This run uses the ASAP7 PDK with modified .lib files. The gates' delay, capacitance and power values were changed, so the results differ from those of the original ASAP7. The other PDK files (.lef, .gds, wire RC) are unchanged.

<file path="src/rtl/shift_rows_serial.sv">
// shift_rows_serial: byte-serial AES ShiftRows stage feeding a byte-serial
// MixColumns stage. A 16-byte state arrives column-major, one byte per cycle,
// into one bank of a ping-pong pair. It leaves in ShiftRows order, column by
// column, with column and state start markers.
//
// Ports:
//   clk             rising-edge clock
//   rst             synchronous active-high reset (control state and outputs)
//   in_valid        in_byte is valid this cycle
//   in_byte         state byte, k-th byte of a state is index row + 4*col
//   in_ready        combinational; current write bank is not full
//   out_valid       registered; out_byte is valid
//   out_byte        registered ShiftRows-ordered byte
//   out_col_start   registered; first (row 0) byte of each output column
//   out_state_start registered; first byte of each output state
module shift_rows_serial (
  input  logic       clk,
  input  logic       rst,
  input  logic       in_valid,
  input  logic [7:0] in_byte,
  output logic       in_ready,
  output logic       out_valid,
  output logic [7:0] out_byte,
  output logic       out_col_start,
  output logic       out_state_start
);

  localparam int unsigned BYTE_W = 8;
  localparam int unsigned DEPTH  = 16;
  localparam int unsigned CNT_W  = 4;
  localparam int unsigned BANKS  = 2;

  logic [BYTE_W-1:0] mem [BANKS][DEPTH];

  logic             wr_bank;
  logic             rd_bank;
  logic [CNT_W-1:0] wr_cnt;
  logic [CNT_W-1:0] rd_cnt;
  logic [1:0]       full;
  logic [1:0]       full_nxt;

  logic             wr_fire;
  logic             rd_fire;
  logic             wr_last;
  logic             rd_last;
  logic [1:0]       rd_row;
  logic [1:0]       rd_col;
  logic [1:0]       rd_src_col;
  logic [CNT_W-1:0] rd_idx;

  // Readiness depends only on the registered full flags.
  assign in_ready = !full[wr_bank];

  assign wr_fire = in_valid && in_ready;
  assign rd_fire = full[rd_bank];
  assign wr_last = (wr_cnt == CNT_W'(DEPTH - 1));
  assign rd_last = (rd_cnt == CNT_W'(DEPTH - 1));

  // Output row r of column c comes from input column (c + r) mod 4.
  assign rd_row     = rd_cnt[1:0];
  assign rd_col     = rd_cnt[3:2];
  assign rd_src_col = rd_col + rd_row;
  assign rd_idx     = {rd_src_col, rd_row};

  // Full flags: the writer sets one bank and the reader clears the other;
  // they can never target the same bank on the same edge.
  always_comb begin
    full_nxt = full;
    if (wr_fire && wr_last) full_nxt[wr_bank] = 1'b1;
    if (rd_fire && rd_last) full_nxt[rd_bank] = 1'b0;
  end

  // Bank storage is not reset; stale contents are never read without a
  // full flag.
  always_ff @(posedge clk) begin
    if (wr_fire) mem[wr_bank][wr_cnt] <= in_byte;
  end

  // Write-side control.
  always_ff @(posedge clk) begin
    if (rst) begin
      wr_bank <= 1'b0;
      wr_cnt  <= '0;
      full    <= '0;
    end else begin
      full <= full_nxt;
      if (wr_fire) begin
        wr_cnt <= wr_cnt + CNT_W'(1);
        if (wr_last) wr_bank <= !wr_bank;
      end
    end
  end

  // Read side: drains a full bank in 16 consecutive cycles.
  always_ff @(posedge clk) begin
    if (rst) begin
      rd_bank         <= 1'b0;
      rd_cnt          <= '0;
      out_valid       <= 1'b0;
      out_byte        <= '0;
      out_col_start   <= 1'b0;
      out_state_start <= 1'b0;
    end else if (rd_fire) begin
      out_byte        <= mem[rd_bank][rd_idx];
      out_valid       <= 1'b1;
      out_col_start   <= (rd_row == 2'd0);
      out_state_start <= (rd_cnt == '0);
      rd_cnt          <= rd_cnt + CNT_W'(1);
      if (rd_last) rd_bank <= !rd_bank;
    end else begin
      out_valid       <= 1'b0;
      out_col_start   <= 1'b0;
      out_state_start <= 1'b0;
    end
  end

endmodule
</file>
<file path="config.mk">
export PLATFORM = asap7
export DESIGN_NAME = shift_rows_serial
export DESIGN_NICKNAME = d
export VERILOG_FILES = /design/src/rtl/shift_rows_serial.sv
export SDC_FILE = /design/constraint.sdc
export NUM_CORES = 1
export LEC_CHECK = 0
export BC_NLDM_LIB_FILES = /design/modified/asap7sc7p5t_AO_RVT_FF_nldm_211120.lib /design/modified/asap7sc7p5t_INVBUF_RVT_FF_nldm_220122.lib /design/modified/asap7sc7p5t_OA_RVT_FF_nldm_211120.lib /design/modified/asap7sc7p5t_SIMPLE_RVT_FF_nldm_211120.lib /design/modified/asap7sc7p5t_SEQ_RVT_FF_nldm_220123.lib
export BUFFER_PORTS_ARGS = -buffer_cell BUFx4_ASAP7_75t_R
export CAP_MARGIN = 20
export CORE_MARGIN = 1.5
export CORE_UTILIZATION = 50
export CORNER = BC
export DETAILED_ROUTE_END_ITERATION = 12
export GPL_TIMING_DRIVEN = 0
export HOLD_SLACK_MARGIN = 8.0
export PLACE_DENSITY = 0.7
export SKIP_LAST_GASP = 1
export SYNTH_ARGS = -nofsm -noshare
export SYNTH_HDL_FRONTEND = slang
export SYNTH_SLANG_ARGS = --single-unit
</file>
<file path="constraint.sdc">
# times in ps, capacitances in fF
create_clock -name clk -period 270 [get_ports clk]
set_input_delay 40.5 -clock clk [delete_from_list [all_inputs] [get_ports clk]]
set_output_delay 40.5 -clock clk [all_outputs]
set_load 2 [all_outputs]
</file>
<file path="asap7_excerpts/config.mk">
# Excerpt of asap7/config.mk
# A value set with ?= is a default, which the design's own settings replace.
export DONT_USE_CELLS          = *x1p*_ASAP7* *xp*_ASAP7*
export DONT_USE_CELLS          += SDF* ICG*
export IO_PLACER_H             ?= M4
export IO_PLACER_V             ?= M5
export MIN_ROUTING_LAYER       ?= M2
export MIN_CLK_ROUTING_LAYER   ?= M4
export MAX_ROUTING_LAYER       ?= M7
</file>
<file path="asap7_excerpts/tech.lef">
# Excerpt of asap7/lef/asap7_tech_1x_201209.lef
LAYER M1
  TYPE ROUTING ;
  DIRECTION VERTICAL ;
  PITCH 0.036 ;
  WIDTH 0.018 ;
END M1
LAYER M2
  TYPE ROUTING ;
  DIRECTION HORIZONTAL ;
  WIDTH 0.018 ;
  PITCH 0.045 0.036 ;
END M2
LAYER M3
  TYPE ROUTING ;
  DIRECTION VERTICAL ;
  PITCH 0.036 ;
  WIDTH 0.018 ;
END M3
LAYER M4
  TYPE ROUTING ;
  DIRECTION HORIZONTAL ;
  PITCH 0.048 ;
  WIDTH 0.024 ;
END M4
LAYER M5
  TYPE ROUTING ;
  DIRECTION VERTICAL ;
  PITCH 0.048 ;
  WIDTH 0.024 ;
END M5
LAYER M6
  TYPE ROUTING ;
  DIRECTION HORIZONTAL ;
  PITCH 0.064 ;
  WIDTH 0.032 ;
END M6
LAYER M7
  TYPE ROUTING ;
  DIRECTION VERTICAL ;
  PITCH 0.064 ;
  WIDTH 0.032 ;
  TYPE ROUTING ;
  DIRECTION VERTICAL ;
END M7
# Excerpt of asap7/lef/asap7sc7p5t_28_R_1x_220121a.lef
SITE asap7sc7p5t
  CLASS CORE ;
  SIZE 0.054 BY 0.270 ;
END asap7sc7p5t
</file>
<file path="asap7_excerpts/setRC.tcl">
# Excerpt of asap7/setRC.tcl
# Resistance in kohm and capacitance in fF, per um of wire. Final timing uses extracted values instead.
set_layer_rc -layer M2 -resistance 4.62311E-02 -capacitance 1.84542E-01
set_layer_rc -layer M3 -resistance 3.63251E-02 -capacitance 1.53955E-01
set_layer_rc -layer M4 -resistance 2.03083E-02 -capacitance 1.89434E-01
set_layer_rc -layer M5 -resistance 1.93005E-02 -capacitance 1.71593E-01
set_layer_rc -layer M6 -resistance 1.18619E-02 -capacitance 1.76146E-01
set_layer_rc -layer M7 -resistance 1.25311E-02 -capacitance 1.47030E-01
set_wire_rc -signal -resistance 3.23151E-02 -capacitance 1.73323E-01
set_wire_rc -clock -resistance 5.13971E-02 -capacitance 1.44549E-01
</file>
<file path="asap7_excerpts/modified/cells.lib">
/* modified .lib (not the original values) */
/* Excerpt of the modified library that the flow read. It holds, for a selection of cell families,
   the type with the most instances after synthesis of the first run. It also covers part of the
   worst setup path after layout of the first run. Delay tables are given for some arcs of that
   path, cut to the rows and columns near its slews and loads. Where several tables fit an arc's
   edges, the slowest sets its delay; tables that set no delay on this path are left out. The other
   tables are samples, cut to their first index points. All files have the units and conditions of
   the first. Other cells, attributes and tables are omitted. */
/* /design/modified/asap7sc7p5t_AO_RVT_FF_nldm_211120.lib (modified) */
library (asap7sc7p5t_AO_RVT_FF_nldm_211120) {
  delay_model : table_lookup;
  capacitive_load_unit (1,ff);
  leakage_power_unit : "1pW";
  time_unit : "1ps";
  voltage_unit : "1V";
  nom_voltage : 0.77;
  lu_table_template (delay_template_7x7_x1) {
    variable_1 : input_net_transition;
    variable_2 : total_output_net_capacitance;
  }
  cell (AO21x1_ASAP7_75t_R) {
    area : 0.08748;
    leakage_power () {
      value : 52.4897;
    }
    pin (Y) {
      direction : output;
      function : "(A1 * A2) + (B)";
    }
    pin (A1) {
      direction : input;
      capacitance : 0.923812;
    }
    pin (A2) {
      direction : input;
      capacitance : 0.944918;
    }
    pin (B) {
      direction : input;
      capacitance : 0.94535;
    }
  }
  cell (AO21x2_ASAP7_75t_R) {
    area : 0.10206;
    pin (Y) {
      direction : output;
      function : "(A1 * A2) + (B)";
      timing () {
        related_pin : "B";
        timing_sense : positive_unate;
        timing_type : combinational;
        when : "(!A1 * A2)";
        cell_fall (delay_template_7x7_x1) {
          index_1 ("5, 10");
          index_2 ("1.44, 2.88, 5.76");
          values ( \
            "18.1785, 20.662, 24.7912", \
            "19.3055, 21.7976, 25.9234" \
          );
        }
      }
    }
    pin (A1) {
      direction : input;
      capacitance : 0.923256;
    }
    pin (A2) {
      direction : input;
      capacitance : 0.946981;
    }
    pin (B) {
      direction : input;
      capacitance : 0.947358;
    }
  }
}
/* /design/modified/asap7sc7p5t_INVBUF_RVT_FF_nldm_220122.lib (modified) */
library (asap7sc7p5t_INVBUF_RVT_FF_nldm_211120) {
  lu_table_template (delay_template_7x7_x1) {
    variable_1 : input_net_transition;
    variable_2 : total_output_net_capacitance;
  }
  cell (BUFx2_ASAP7_75t_R) {
    area : 0.0729;
    leakage_power () {
      value : 63.4944;
    }
    pin (Y) {
      direction : output;
      function : "A";
    }
    pin (A) {
      direction : input;
      capacitance : 0.732843;
    }
  }
  cell (BUFx4_ASAP7_75t_R) {
    area : 0.10206;
    pin (Y) {
      direction : output;
      function : "A";
      timing () {
        related_pin : "A";
        timing_sense : positive_unate;
        timing_type : combinational;
        cell_fall (delay_template_7x7_x1) {
          index_1 ("10, 20");
          index_2 ("2.88, 5.76");
          values ( \
            "17.5895, 19.8359", \
            "20.5727, 22.8059" \
          );
        }
      }
    }
    pin (A) {
      direction : input;
      capacitance : 0.739097;
    }
  }
  cell (BUFx6f_ASAP7_75t_R) {
    area : 0.1458;
    pin (Y) {
      direction : output;
      function : "A";
      timing () {
        related_pin : "A";
        timing_sense : positive_unate;
        timing_type : combinational;
        cell_fall (delay_template_7x7_x1) {
          index_1 ("5, 10, 20");
          index_2 ("2.88, 5.76, 11.52, 23.04, 46.08");
          values ( \
            "10.0294, 11.432, 13.789, 17.9702, 25.9208", \
            "11.494, 12.8863, 15.2607, 19.4335, 27.3833", \
            "14.1389, 15.5528, 17.8837, 22.0542, 30.025" \
          );
        }
      }
    }
    pin (A) {
      direction : input;
      capacitance : 1.69311;
    }
  }
  cell (INVx1_ASAP7_75t_R) {
    area : 0.04374;
    leakage_power () {
      value : 20.5482;
    }
    pin (Y) {
      direction : output;
      function : "!A";
      timing () {
        related_pin : "A";
        timing_sense : negative_unate;
        timing_type : combinational;
        cell_rise (delay_template_7x7_x1) {
          index_1 ("5, 10");
          index_2 ("0.72, 1.44, 2.88");
          values ( \
            "5.45694, 7.53187, 11.5949", \
            "7.00985, 9.29875, 13.3435" \
          );
        }
      }
    }
    pin (A) {
      direction : input;
      capacitance : 0.683716;
    }
  }
}
/* /design/modified/asap7sc7p5t_OA_RVT_FF_nldm_211120.lib (modified) */
library (asap7sc7p5t_OA_RVT_FF_nldm_211120) {
  lu_table_template (delay_template_7x7_x1) {
    variable_1 : input_net_transition;
    variable_2 : total_output_net_capacitance;
  }
  power_lut_template (power_template_7x7_x1) {
    variable_1 : input_transition_time;
    variable_2 : total_output_net_capacitance;
  }
  cell (OA21x2_ASAP7_75t_R) {
    area : 0.10206;
    leakage_power () {
      value : 106.554;
    }
    pin (Y) {
      direction : output;
      function : "(A1 * B) + (A2 * B)";
      timing () {
        related_pin : "A1";
        timing_sense : positive_unate;
        timing_type : combinational;
        cell_rise (delay_template_7x7_x1) {
          index_1 ("5, 10");
          index_2 ("1.44, 2.88, 5.76");
          values ( \
            "13.0975, 15.2166, 18.8466", \
            "14.3213, 16.441, 20.0681" \
          );
        }
      }
      internal_power () {
        related_pin : "B";
        when : "(!A1 * A2)";
        rise_power (power_template_7x7_x1) {
          index_1 ("5, 10, 20");
          index_2 ("1.44, 2.88");
          values ( \
            "0.185724, 0.194319", \
            "0.180677, 0.188702", \
            "0.176609, 0.182351" \
          );
        }
      }
    }
    pin (A1) {
      direction : input;
      capacitance : 0.667826;
    }
    pin (A2) {
      direction : input;
      capacitance : 0.700369;
    }
    pin (B) {
      direction : input;
      capacitance : 0.687227;
    }
  }
}
/* /design/modified/asap7sc7p5t_SIMPLE_RVT_FF_nldm_211120.lib (modified) */
library (asap7sc7p5t_SIMPLE_RVT_FF_nldm_250407) {
  lu_table_template (delay_template_7x7) {
    variable_1 : input_net_transition;
    variable_2 : total_output_net_capacitance;
  }
  power_lut_template (power_template_7x7) {
    variable_1 : input_transition_time;
    variable_2 : total_output_net_capacitance;
  }
  cell (AND2x4_ASAP7_75t_R) {
    area : 0.1458;
    pin (Y) {
      direction : output;
      function : "(A * B)";
      timing () {
        related_pin : "A";
        timing_sense : positive_unate;
        timing_type : combinational;
        cell_fall (delay_template_7x7) {
          index_1 ("10, 20");
          index_2 ("2.88, 5.76, 11.52");
          values ( \
            "13.2554, 15.1077, 18.2774", \
            "15.9972, 17.8479, 21.0209" \
          );
        }
      }
    }
    pin (A) {
      direction : input;
      capacitance : 1.51191;
    }
    pin (B) {
      direction : input;
      capacitance : 1.45698;
    }
  }
  cell (AND3x1_ASAP7_75t_R) {
    area : 0.08748;
    cell_leakage_power : 56.0996;
    leakage_power () {
      value : 56.0996;
    }
    pin (Y) {
      direction : output;
      function : "(A * B * C)";
    }
    pin (A) {
      direction : input;
      capacitance : 0.875451;
    }
    pin (B) {
      direction : input;
      capacitance : 0.820679;
    }
    pin (C) {
      direction : input;
      capacitance : 0.864859;
    }
  }
  cell (NAND2x1_ASAP7_75t_R) {
    area : 0.08748;
    cell_leakage_power : 38.7021;
    leakage_power () {
      value : 38.7021;
    }
    pin (Y) {
      direction : output;
      function : "(!A) + (!B)";
      timing () {
        related_pin : "A";
        timing_sense : negative_unate;
        timing_type : combinational;
        cell_rise (delay_template_7x7) {
          index_1 ("5, 10");
          index_2 ("0.72, 1.44, 2.88");
          values ( \
            "5.89375, 7.41547, 10.3735", \
            "7.13942, 8.67023, 11.6484" \
          );
        }
      }
      internal_power () {
        related_pin : "B";
        rise_power (power_template_7x7) {
          index_1 ("5, 10");
          index_2 ("0.72, 1.44");
          values ( \
            "0.256402, 0.28033", \
            "0.233854, 0.254614" \
          );
        }
      }
    }
    pin (A) {
      direction : input;
      capacitance : 1.4782;
    }
    pin (B) {
      direction : input;
      capacitance : 1.48035;
    }
  }
  cell (NOR2x1_ASAP7_75t_R) {
    area : 0.08748;
    cell_leakage_power : 28.8999;
    leakage_power () {
      value : 28.8999;
    }
    pin (Y) {
      direction : output;
      function : "(!A * !B)";
      timing () {
        related_pin : "A";
        timing_sense : negative_unate;
        timing_type : combinational;
        cell_rise (delay_template_7x7) {
          index_1 ("5, 10, 20");
          index_2 ("0.72, 1.44, 2.88");
          values ( \
            "5.35426, 6.84497, 9.76061", \
            "6.316, 7.85429, 10.7845", \
            "7.55503, 9.38909, 12.645" \
          );
        }
      }
    }
    pin (A) {
      direction : input;
      capacitance : 1.07855;
    }
    pin (B) {
      direction : input;
      capacitance : 1.09315;
    }
  }
  cell (OR3x1_ASAP7_75t_R) {
    area : 0.08748;
    cell_leakage_power : 77.9032;
    leakage_power () {
      value : 77.9032;
    }
    pin (Y) {
      direction : output;
      function : "(A) + (B) + (C)";
      timing () {
        related_pin : "A";
        timing_sense : positive_unate;
        timing_type : combinational;
        cell_rise (delay_template_7x7) {
          index_1 ("5, 10");
          index_2 ("0.72, 1.44");
          values ( \
            "8.58756, 10.3768", \
            "9.79729, 11.5888" \
          );
        }
      }
    }
    pin (A) {
      direction : input;
      capacitance : 0.699454;
    }
    pin (B) {
      direction : input;
      capacitance : 0.65611;
    }
    pin (C) {
      direction : input;
      capacitance : 0.691507;
    }
  }
  cell (XNOR2x2_ASAP7_75t_R) {
    area : 0.16038;
    cell_leakage_power : 134.298;
    leakage_power () {
      value : 134.298;
    }
    pin (Y) {
      direction : output;
      function : "(A * B) + (!A * !B)";
      timing () {
        related_pin : "A";
        timing_sense : non_unate;
        timing_type : combinational;
        cell_rise (delay_template_7x7) {
          index_1 ("5, 10, 20");
          index_2 ("1.44, 2.88");
          values ( \
            "19.0765, 21.1625", \
            "20.1394, 22.2304", \
            "21.9999, 24.0882" \
          );
        }
      }
    }
    pin (A) {
      direction : input;
      capacitance : 1.23375;
    }
    pin (B) {
      direction : input;
      capacitance : 1.15635;
    }
  }
}
/* /design/modified/asap7sc7p5t_SEQ_RVT_FF_nldm_220123.lib (modified) */
library (asap7sc7p5t_SEQ_RVT_FF_nldm_220123) {
  lu_table_template (delay_template_7x7) {
    variable_1 : input_net_transition;
    variable_2 : total_output_net_capacitance;
  }
  power_lut_template (passive_power_template_7x1) {
    variable_1 : input_transition_time;
  }
  cell (DFFHQNx1_ASAP7_75t_R) {
    area : 0.2916;
    leakage_power () {
      value : 152.205;
    }
    pin (QN) {
      direction : output;
      function : "IQN";
      timing () {
        related_pin : "CLK";
        timing_sense : non_unate;
        timing_type : rising_edge;
        cell_fall (delay_template_7x7) {
          index_1 ("10, 20, 40");
          index_2 ("1.44, 2.88, 5.76");
          values ( \
            "29.1073, 33.6141, 40.5241", \
            "31.2258, 35.7278, 42.6401", \
            "34.2844, 38.7853, 45.6975" \
          );
        }
      }
    }
    pin (CLK) {
      direction : input;
      capacitance : 0.668173;
      internal_power () {
        when : "(!D * !QN)";
        fall_power (passive_power_template_7x1) {
          index_1 ("5, 10, 20");
          values ( \
            "0.963518, 0.955741, 0.948819" \
          );
        }
      }
    }
    pin (D) {
      direction : input;
      capacitance : 0.795328;
    }
    ff (IQN,IQNN) {
      clocked_on : "CLK";
      next_state : "!D";
    }
  }
}
</file>
(results with the modified .lib)
Cells and area after synthesis of the first run, for the excerpt's cell types
{"cell": "DFFHQNx1", "count": 280, "area_um2": 81.648}
{"cell": "NAND2x1", "count": 258, "area_um2": 22.570}
{"cell": "OA21x2", "count": 176, "area_um2": 17.963}
{"cell": "INVx1", "count": 132, "area_um2": 5.774}
{"cell": "AO21x1", "count": 115, "area_um2": 10.060}
{"cell": "AND3x1", "count": 110, "area_um2": 9.623}
{"cell": "BUFx2", "count": 99, "area_um2": 7.217}
{"cell": "OR3x1", "count": 46, "area_um2": 4.024}
{"cell": "NOR2x1", "count": 22, "area_um2": 1.925}
{"cell": "BUFx6f", "count": 13, "area_um2": 1.895}
{"cell": "XNOR2x2", "count": 7, "area_um2": 1.123}
{"cell": "AO21x2", "count": 6, "area_um2": 0.612}
{"cell": "AND2x4", "count": 3, "area_um2": 0.437}
{"cell": "BUFx4", "count": 1, "area_um2": 0.102}
{"cell": "other types (17)", "count": 256, "area_um2": 29.058}
{"cell": "all cells", "count": 1524, "area_um2": 194.031}

Worst setup path after layout of the first run, arc by arc
With extracted wires. A load is pins plus wire; the timer also models wire resistance, so a delay can differ from the table's value at that load.
{"block": "layout_path_start", "path_kind": "register to output", "launch_clk_at_ps": 71.5}
{"cell": "DFFHQNx1", "arc": "CLK -> QN", "edge_in_out": "rise -> fall", "wire_delay_in_ps": 0.0, "input_transition_ps": 12.7, "load_fF": 1.77, "arc_delay_ps": 30.6, "t_out_ps": 102.1}
{"cell": "BUFx6f", "arc": "A -> Y", "edge_in_out": "fall -> fall", "wire_delay_in_ps": 0.1, "input_transition_ps": 15.1, "load_fF": 11.59, "arc_delay_ps": 16.0, "t_out_ps": 118.2}
{"cell": "AND2x4", "arc": "A -> Y", "edge_in_out": "fall -> fall", "wire_delay_in_ps": 1.4, "input_transition_ps": 13.0, "load_fF": 1.09, "arc_delay_ps": 12.9, "t_out_ps": 132.6}
{"cell": "AO21x2", "arc": "B -> Y", "edge_in_out": "fall -> fall", "wire_delay_in_ps": 0.1, "input_transition_ps": 4.3, "load_fF": 2.27, "arc_delay_ps": 19.3, "t_out_ps": 151.9}
{"cell": "BUFx6f", "arc": "A -> Y", "edge_in_out": "fall -> fall", "wire_delay_in_ps": 0.4, "input_transition_ps": 10.7, "load_fF": 9.27, "arc_delay_ps": 14.0, "t_out_ps": 166.3}
{"cell": "BUFx4", "arc": "A -> Y", "edge_in_out": "fall -> fall", "wire_delay_in_ps": 1.1, "input_transition_ps": 11.1, "load_fF": 2.14, "arc_delay_ps": 17.3, "t_out_ps": 184.7}
{"block": "layout_capture", "t_arrival_ps": 184.9, "t_required_ps": 229.5, "setup_slack_ps": 44.6}

(results with the modified .lib)
==> results of run 1 <==
final cells by class:
| type | count | share of cell area |
|---|---|---|
| Multi-Input combinational cell | 976 | 0.4570 |
| Sequential cell | 280 | 0.3931 |
| Buffer | 132 | 0.05489 |
| Inverter | 136 | 0.02913 |
| Clock buffer | 31 | 0.02506 |
| Tap cell | 144 | 0.02022 |
| Timing Repair Buffer | 38 | 0.01614 |
| Clock inverter | 16 | 0.004422 |
power groups by stage:
stage / Sequential, mW / Clock, mW / Combinational, mW
2_1_floorplan: 2.38 / 0 / 0.274
3_3_place_gp: 2.39 / 0 / 0.320
3_5_place_dp: 2.39 / 0 / 0.322
4_1_cts: 2.32 / 1.26 / 0.329
5_1_grt: 2.32 / 1.31 / 0.345
6_report: 2.32 / 1.26 / 0.333
through the flow:
| step | hold slack (ps) | util | area [um2] |
|---|---|---|---|
| 2_1_floorplan | 35.19 | - | 194.0 |
| 3_3_place_gp | 35.87 | 0.5241 | 200.3 |
| 3_5_place_dp | 36.08 | 0.5241 | 200.3 |
| 4_1_cts | 8.262 | 0.5428 | 207.4 |
| 5_1_grt | 8.054 | 0.5436 | 207.7 |
| 6_report | 10.11 | 0.5436 | 207.7 |
critical path, stage by stage, from the launching register on:
cell and delay, ps:
DFFHQNx1 31, BUFx6f 16, AND2x4 13, AO21x2 19, BUFx6f 14, BUFx4 17
cell families after synthesis:
kind of cell | after synthesis | share of synthesized area
AO/OA/AOI/OAI | 434 | 0.2317
XOR/XNOR | 8 | 0.006613
buffers and inverters | 268 | 0.08995
flip-flops | 280 | 0.4208
AND/OR/NAND/NOR | 534 | 0.2509
per-layer routing:
metal,up-vias,GRT usage,part of all wire
M4,142,0.03209,0.12
M7,-,0,0
M2,7891,0.2856,0.39
M5,4,0.01806,0.023
M3,1010,0.2309,0.47
M6,0,0,0.00079
M1,5281,-,-
worst min-delay path by stage:
stage | start | to | slack, ps | depth (start not counted)
2_1_floorplan | mem[1][103] | mem[1][103] | 35 | 2
3_3_place_gp | mem[1][94] | mem[1][94] | 36 | 2
3_5_place_dp | mem[1][94] | mem[1][94] | 36 | 2
4_1_cts | in_byte[1] | mem[1][121] | 8 | 4
5_1_grt | in_byte[1] | mem[1][121] | 8 | 4
6_report | in_byte[1] | mem[1][121] | 10 | 4
flip-flops by register name (all words and copies together), names as in the netlist, named ones only:
name / flops
out_valid: 1
rd_cnt: 4
rd_bank: 1
mem: 256
full: 2
wr_cnt: 4
out_col_start: 1
wr_bank: 1
out_state_start: 1
out_byte: 8
cells in the final DEF (no fill, tap or decap), types with 6 or more instances in the layout:
cell and n:
AND2x2 15, AND3x1 110, AND4x1 30, AO21x1 115, AO21x2 6, AO221x1 6, AOI21x1 10, BUFx2 117
BUFx3 16, BUFx4 24, BUFx6f 13, BUFx8 28, DFFHQNx1 280, INVx1 137, INVx2 11, NAND2x1 258
NAND2x2 16, NOR2x1 22, OA211x2 100, OA21x2 176, OAI21x1 18, OR2x2 8, OR3x1 46, OR4x1 23
XNOR2x2 7
==> metrics.yaml, run 1 <==
run_status:
  status: "completed"
run:
  cap_violations: 0
cells_and_area:
  register_area_um2: 81.65
  final_nets: 1605
  drive_gt1_frac: 0.3437
  synthToLayoutAreaGrowth_pct: 7.048
  fill_cells: 1968
  antenna_cells: 0
  final_cells: 1753
  multi_input_area_um2: 94.93
yosys:
  yosysWarnings: 1
  synth_area_leaders: "DFFHQNx1, NAND2x1, OA21x2"
  syn_avg_cell_area_um2: 0.1273
  async_reset_ff_frac: 0
  synth_commonest_cells: "DFFHQNx1, NAND2x1, OA21x2"
  synthFlopType: "DFFHQNx1"
  yosysTopAreaCellShare: 0.4208
  postSynthCellCount: 1524
  synthesis.area_um2: 194.0
  synth_top_cell_by_area: "DFFHQNx1"
  syn_nets: 1535
  synthDistinctLibCells: 31
  synth_seq_cells: 280
  yosysMostFrequentCell: "DFFHQNx1"
  seq_area_frac_synth: 0.4208
global_route:
  grt_pass1_wl_mm: 7.309
  track_usage: 0.1164
  grt.overflow.total: 0
  grt_max_degree: 15
  grt_pass1_vias: 12230
timing:
  max_freq_mhz: 4436
  slew_headroom: 0.7511
  slew_violations: 0
  setup_violations: 0
  post-route-period-util: 0.8350
  hold_violations: 0
  fin_ws_ps: 44.55
  tightest_slew_ps: 79.66
  grt_setup_unrepaired: "false"
  tns_ps: 0
  finalClockSkew_ps: 7.107
  min_period_ps: 225.4
drt:
  drt_first_pass_iters: 6
  ant_nets: 0
  wl_m3_mm: 2.398
  viasPerCell: 8.173
  num_vias: 14330
  drt-m2-wl_mm: 1.981
  route.detailed.drc: 0
  drt_wl_total_mm: 5.091
  dr.first_iter.drc_count: 278
  wire_per_inst_um: 2.904
  wl_m4_um: 589
worst_setup_path:
  arrival_ps: 185
  path_class: "flip-flop to output port"
  crit_start: "wr_bank"
  cp.required_ps: 230
  start_kind: "flip-flop"
  r2r_setup_slack_ps: 46
  end_kind: "output port"
  crit_end: "in_ready"
  ff2ff_path_depth: 10
  timing.rr.start: "wr_bank"
  crit_fanout: 9
  r2r-end: "mem[0][110]"
cts:
  clkTransAtPathRegs_ps: 13
  cts_tree: "done"
  postCtsSetupRepairBufs: 0
  numCtsBuffers: 30
  cts_sinks: 280
  cts_max_level: 1
  cts_resized: 0
  cts_root_buffer: "BUFx4"
  cts.path.max_buffers: 3
  cts_hold_buf: 14
  insertion_delay_ps: 73
die:
  pin_count: 23
  fp-row-count: 72
  die_w_um: 22.70
  start_util: 0.5078
  die_h_um: 22.70
  die_area_um2: 515.2
  coreArea_um2: 382.1
pwr:
  switching_share: 0.2333
  irDropWorstVdd_mv: 5.395
  power_frac_comb: 0.085
  p_int_mw: 2.999
  p_sw_uw: 912.4
  cellPowerDensity_mw_per_mm2: 18830
  p_leak_nw: 125.1
  power_mw: 3.911
  pwr-share-seq: 0.593
  p_clk_frac: 0.322
place:
  dp_slack_ps: 57.47
  dp_hpwl_mm: 3.705
  gp_congestion: 0.6518
  numPortBuffers: 20
  dp_cells: 1688
hold_path:
  hold_class: "primary input to flip-flop"
(Power assumes the default switching activity.)
==> inputs of run 2 (changes only) <==
- ABC_AREA: default -> 1
- clock period: 270 -> 230 ps (I/O delays scaled with it)
(results with the modified .lib)
==> run 2 against run 1 <==
Power is 21% higher. Largest cell class unchanged. Worst setup slack worse by 37 ps. Via count is 4.5% higher. Sequential cell count stayed put. Critical path type is now flip-flop to flip-flop. Final cell count is 17% higher. Non-clock buffer count is 15 lower.
==> metrics.yaml, run 2 <==
cells_and_area:
  layout_common_cells: "OAI21x1, INVx1, DFFHQNx1"
  largest_reg_flops: 256  # unchanged
  antenna_cells: 0  # unchanged
  regMostFlops: "mem"
  fin_area_um2: 243.1  # +17%
  largestRegisters: "mem: 256 flops, out_byte: 8 flops"
  mostFrequentLayoutCell: "OAI21x1"
  final_nets: 1903  # +19%
  drive_gt1_frac: 0.1941  # -0.1496
  fill_cells: 2356  # +20%
  synthToLayoutAreaGrowth_pct: 6.434
  final_util: 0.5412  # -0.002354
worst_setup_path:
  r2r_setup_slack_ps: 8  # -38 ps
  cp_cell_sequence: "BUFx6f > INVx1 > BUFx5 > NAND2x1 > BUFx4f > NAND2x1 > OAI21x1"
  start_kind: "flip-flop"
  crit_start: "wr_bank"
  cpLargestDelayFamily: "buffers and inverters"
  crit_fanout: 10  # +1
  crit_end: "mem[1][37]"
  timing.rr.start: "wr_bank"
  r2r-end: "mem[1][37]"
  end_kind: "flip-flop"
  arrival_ps: 271  # +86 ps
  cpMostUsedCell: "NAND2x1"
  slowest_delay_ps: 38  # +8 ps
  crit_buf_inv: 4  # +1
  cp.required_ps: 279  # +50 ps
  critPathSlowestCell: "NAND2x1"
  path_class: "flip-flop to flip-flop"
  worstSetupPathDepth: 7  # +2
  ff2ff_path_depth: 7  # -3
yosys:
  synthesis.area_um2: 228.4  # +18%
  syn_avg_cell_area_um2: 0.1248  # -2.0%
  yosysTopAreaCellShare: 0.3574  # -0.06336
  synthFlopType: "DFFHQNx1"
  postSynthCellCount: 1831  # +20%
  synth_top_cell_by_area: "DFFHQNx1"
  synth_commonest_cells: "OAI21x1, DFFHQNx1, INVx1"
  synth_seq_cells: 280  # unchanged
  async_reset_ff_frac: 0  # unchanged
  yosysWarnings: 1  # unchanged
  synthDistinctLibCells: 28  # -9.7%
  synth_area_leaders: "DFFHQNx1, OAI21x1, NAND2x1"
  syn_nets: 1842  # +20%
  seq_area_frac_synth: 0.3574  # -0.06336
  yosysMostFrequentCell: "OAI21x1"
pwr:
  power_mw: 4.734  # +21%
  cellPowerDensity_mw_per_mm2: 19470  # +3.4%
  p_leak_nw: 134.2  # +7.3%
  p_clk_frac: 0.344  # +0.022
  switching_share: 0.2484  # +0.01518
  p_int_mw: 3.557  # +19%
  p_sw_mw: 1.176  # +29%
  irDropWorstVdd_mv: 9.910  # +84%
  power_frac_comb: 0.097  # +0.012
  pwr-share-seq: 0.560  # -0.033
run_status:
  status: "completed"
timing:
  setup_violations: 0  # unchanged
  tightest_slew_ps: 81.23  # +1.567 ps
  slew_headroom: 0.7462  # -0.004898
  finalClockSkew_ps: 8.378  # +1.272 ps
  max_freq_mhz: 4504
  slew_violations: 0  # unchanged
  grt_setup_unrepaired: "false"
  tns_ps: 0  # unchanged
  post-route-period-util: 0.9653
  min_period_ps: 222.0
  hold_ws_ps: 11.02  # +0.9171 ps
  hold_violations: 0  # unchanged
drt:
  drt_wl_total_mm: 5.372  # +5.5%
  ant_nets: 0  # unchanged
  num_vias: 14970  # +4.5%
  drt_first_pass_iters: 2  # -4
  route.detailed.drc: 0  # unchanged
  viasPerCell: 7.277  # -11%
  wire_per_inst_um: 2.612  # -10%
  dr.first_iter.drc_count: 200  # -28%
die:
  die_w_um: 24.37  # +7.4%
  pin_count: 23  # unchanged
  die_h_um: 24.37  # +7.4%
  coreArea_um2: 449.2  # +18%
  die_area_um2: 594.1  # +15%
  fp-row-count: 78  # +8.3%
  start_util: 0.5085  # +0.0007195
run:
  cap_violations: 0  # unchanged
global_route:
  grt_max_degree: 26  # +11
  grt_pass1_wl_mm: 7.732  # +5.8%
  grt_pass1_vias: 12890  # +5.4%
  track_usage: 0.1077  # -0.008689
  grt.overflow.total: 0  # unchanged
place:
  gp_congestion: 0.6131  # -5.9%
  numPortBuffers: 22  # +10%
  dp_hpwl_mm: 3.903  # +5.3%
  dpl_cell_area_um2: 235.2  # +17%
cts:
  cts_root_buffer: "BUFx8"
  numCtsBuffers: 16  # -47%
  cts.path.max_buffers: 3  # unchanged
  clkTransAtPathRegs_ps: 18  # +6 ps
  cts_max_level: 1  # unchanged
  cts_sinks: 280  # unchanged
  insertion_delay_ps: 63  # -10 ps
  postCtsSetupRepairBufs: 0  # unchanged
  cts_tree: "done"
hold_path:
  hold_class: "primary input to flip-flop"
## run 2: cell types whose count changed after synthesis, moves of 43 or more
cell	previous run	this run
OA211x2	100	0
AND3x1	110	24
OR3x1	46	3
NOR2x1	22	214
INVx1	132	278
OAI21x1	18	394
OA21x2	176	54
AO21x1	115	18
## run 2: layout make-up
class                      instances  area (um2)  area share
buffer                           112       12.32     0.05067
multi-input combinational       1154       121.8      0.5009
clock buffer                      18       5.453     0.02243
inverter                         285       12.68     0.05217
tap                              156       4.549     0.01871
sequential                       280       81.65      0.3358
clock inverter                     9      0.9185    0.003778
timing repair buffer              43       3.776     0.01553
## run 2: timing repair
item / 4_1_cts / 5_1_grt
gates resized for setup: 0 / 0
hold buffers: 18 / 3
hold endpoints to repair: 12 / 3
## run 2: cell families (layout without fill, tap and decap cells)
kind of cell	Yosys count	in the layout	synth area share
buffers and inverters	397	467	0.1095
and+or+nand+nor	676	676	0.2942
AOI/OAI and AO/OA	475	475	0.2368
xor gates and xnor gates	3	3	0.002106
DFF	280	280	0.3574
## run 2: routing by layer
metal  vias up  global-route usage  wire length [um]
M1        5765                   -                 -
M2        8370              0.2631              2105
M5           2             0.01292                95
M4          59             0.01934               510
M7           -                   0                 0
M3         773              0.2257              2660
M6           0                   0                 0
## run 2: tightest hold or removal path, cell delays in order
cell,delay [ps]
BUFx2,9
BUFx4,15
BUFx2,12
NAND2x1,7
OAI21x1,5
## run 2: stage by stage
stage / cells / worst slack, ps
2_1_floorplan: 1831 / 49.61
6_report: 2057 / 7.970
3_3_place_gp: 2009 / 21.06
5_1_grt: 2057 / 9.021
3_5_place_dp: 2009 / 21.04
4_1_cts: 2054 / 21.71
## run 2: worst min path at each step
stage | startpoint | end | slack (ps) | cells after the start
after floorplan | mem[0][70] | mem[0][70] | 27 | 1
after global placement | mem[0][70] | mem[0][70] | 28 | 1
after detailed placement | mem[0][70] | mem[0][70] | 29 | 1
after CTS | in_valid | wr_cnt[0] | 9 | 3
after global routing | in_byte[3] | mem[0][67] | 8 | 5
final | in_byte[3] | mem[0][67] | 11 | 5
## run 2: power by group through the flow
stage | clock [mW] | sequential [mW] | combinational [mW]
global placement | 0 | 2.74 | 0.445
global route | 1.68 | 2.65 | 0.477
detailed placement | 0 | 2.74 | 0.447
CTS | 1.63 | 2.66 | 0.457
floorplan | 0 | 2.73 | 0.392
finish | 1.63 | 2.65 | 0.458
==> inputs of run 3 (changes only) <==
- ABC_AREA: 1 -> default
- SETUP_SLACK_MARGIN: default -> 15.0
(results with the modified .lib)
==> run 3 against run 2 <==
Die area decreased by 13%. Power down 3.0%. Sequential power rose by 3%. Clock skew is 1.5 ps lower. Register-to-register slack better by 6 ps. Maximum frequency grew 2.7%. Via count decreased by 3.6%. Critical path depth increased by 3. Sequential cell count unchanged. Sequential share of layout area is 5.5 points higher. Cell area decreased by 14%. Clock power decreased by 9%. Largest cell class unchanged.
==> metrics.yaml, run 3 (synthesized netlist as in run 1, its figures left out) <==
hold_path:
  hold_class: "primary input to flip-flop"
worst_setup_path:
  arrival_ps: 281  # +9 ps
  end_kind: "flip-flop"
  cp.required_ps: 295  # +15 ps
  crit_fanout: 10  # unchanged
  start_kind: "flip-flop"
  path_class: "flip-flop to flip-flop"
pwr:
  p_sw_mw: 1.070  # -9.0%
  p_clk_frac: 0.322  # -0.022
  switching_share: 0.2330  # -0.01542
  power_frac_comb: 0.086  # -0.011
  p_leak_nw: 126.2  # -6.0%
  cellPowerDensity_mw_per_mm2: 21990  # +13%
  p_int_mw: 3.522  # -1.0%
  power_mw: 4.592  # -3.0%
  pwr-share-seq: 0.593  # +0.033
  irDropWorstVdd_mv: 6.291  # -37%
place:
  dpl_cell_area_um2: 200.3  # -15%
  gp_congestion: 0.6518  # +6.3%
  dp_hpwl_mm: 3.705  # -5.1%
  numPortBuffers: 20  # -9.1%
cells_and_area:
  final_util: 0.5465  # +0.005254
  largest_reg_flops: 256  # unchanged
  mostFrequentLayoutCell: "DFFHQNx1"
  layout_common_cells: "DFFHQNx1, NAND2x1, OA21x2"
  fin_area_um2: 208.8  # -14%
  antenna_cells: 0  # unchanged
  drive_gt1_frac: 0.3496  # +0.1555
  largestRegisters: "mem: 256 flops, out_byte: 8 flops"
  final_nets: 1615  # -15%
  synthToLayoutAreaGrowth_pct: 7.619
  regMostFlops: "mem"
timing:
  setup_violations: 0  # unchanged
  max_freq_mhz: 4628  # +2.7%
  post-route-period-util: 0.9395  # -0.02580
  tns_ps: 0  # unchanged
  min_period_ps: 216.1  # -5.935 ps
  hold_violations: 0  # unchanged
  hold_ws_ps: 13.68  # +2.656 ps
  slew_headroom: 0.7267  # -0.01943
  grt_setup_unrepaired: "true"
  slew_violations: 0  # unchanged
  tightest_slew_ps: 87.45  # +6.219 ps
  finalClockSkew_ps: 6.829  # -1.550 ps
cts:
  cts_max_level: 1  # unchanged
  cts_root_buffer: "BUFx4"
  insertion_delay_ps: 72  # +9 ps
  clkTransAtPathRegs_ps: 13  # -6 ps
  cts_tree: "done"
  cts.path.max_buffers: 3  # unchanged
  numCtsBuffers: 30  # +14
  cts_sinks: 280  # unchanged
global_route:
  grt_pass1_vias: 12290  # -4.7%
  grt.overflow.total: 0  # unchanged
  track_usage: 0.1172  # +0.009566
  grt_max_degree: 15  # -42%
  grt_pass1_wl_mm: 7.361  # -4.8%
drt:
  drt_wl_total_mm: 5.132  # -4.5%
  drt-m2-wl_mm: 1.969  # -6.5%
  dr.first_iter.drc_count: 267  # +34%
  drt_first_pass_iters: 5  # +3
  viasPerCell: 8.188  # +13%
  num_vias: 14440  # -3.6%
  wl_m4_um: 622  # +22%
  wire_per_inst_um: 2.911  # +11%
  route.detailed.drc: 0  # unchanged
  ant_nets: 0  # unchanged
  wl_m3_mm: 2.407  # -9.5%
run_status:
  status: "completed"
run:
  cap_violations: 0  # unchanged
die:
  die_area_um2: 515.2  # -13%
  start_util: 0.5078  # -0.0007195
  coreArea_um2: 382.1  # -15%
  pin_count: 23  # unchanged
  die_w_um: 22.70  # -6.9%
  die_h_um: 22.70  # -6.9%
  fp-row-count: 72  # -7.7%
-- run 3: changes by cell type in the layout (fill, tap and decap cells not counted), sizes merged, moves of 32 or more --
cell   delta
OA211   +100
NOR3     -43
AND3     +86
AND4     +32
INV     -141
AO21    +103
NAND2    -55
BUF      +38
NOR2    -202
AND2     -33
OAI21   -376
OR3      +42
OA21    +122
-- run 3: power groups by stage --
stage,clock network (mW),logic [mW],registers (mW)
2_1_floorplan,0,0.322,2.79
3_3_place_gp,0,0.376,2.80
3_5_place_dp,0,0.378,2.80
4_1_cts,1.48,0.390,2.72
5_1_grt,1.53,0.408,2.72
6_report,1.48,0.394,2.72
-- run 3: through the flow --
step                      worst slack (ps)  instances
after global placement               17.35       1688
after floorplan                      34.66       1524
after CTS                            16.22       1760
final                                13.90       1763
after global routing                 11.68       1763
after detailed placement             17.47       1688
-- run 3: area by class of cell --
| type | instances | area, um2 |
|---|---|---|
| clock buffer | 31 | 5.205 |
| inverter | 136 | 6.051 |
| multi-input combinational | 976 | 95.11 |
| sequential | 280 | 81.65 |
| clock inverter | 16 | 0.9185 |
| fill | 1959 | 173.3 |
| timing repair buffer | 48 | 4.199 |
| tap | 144 | 4.199 |
| buffer | 132 | 11.49 |
-- run 3: final timing paths --
kind / startpoint / slack (ps) / end / cells after the start
setup / recovery: wr_bank / 14 / mem[1][91] / 10
hold / removal: in_valid / 14 / wr_cnt[0] / 5
setup reg to reg: wr_bank / 14 / mem[1][91] / 10
hold reg to reg: mem[0][96] / 37 / mem[0][96] / 2
-- run 3: worst max-delay path, cell delays in order, from the launching register on --
cell and delay, ps:
DFFHQNx1 31, BUFx6f 14, INVx5 7, AO21x2 18, BUFx6f 12, BUFx3 11, AND4x2 32, BUFx6f 20
BUFx3 19, AND3x1 21, AO21x1 14
-- run 3: timing repair --
item                                    CTS  global route
setup buffers                             4             0
pin swaps                                 0             1
endpoints found under the setup margin    1            49
gates cloned                              0             3
endpoints found under the hold margin    35             0
resized for setup                         0             9
hold buffers                             21             0
-- run 3: per-layer routing --
metal,global-route usage,part of all wire,vias to the layer above
M7,0,0,-
M6,0,0.00078,0
M5,0.01955,0.025,6
M4,0.03179,0.12,127
M3,0.2318,0.47,1087
M2,0.2879,0.38,7915
M1,-,-,5301
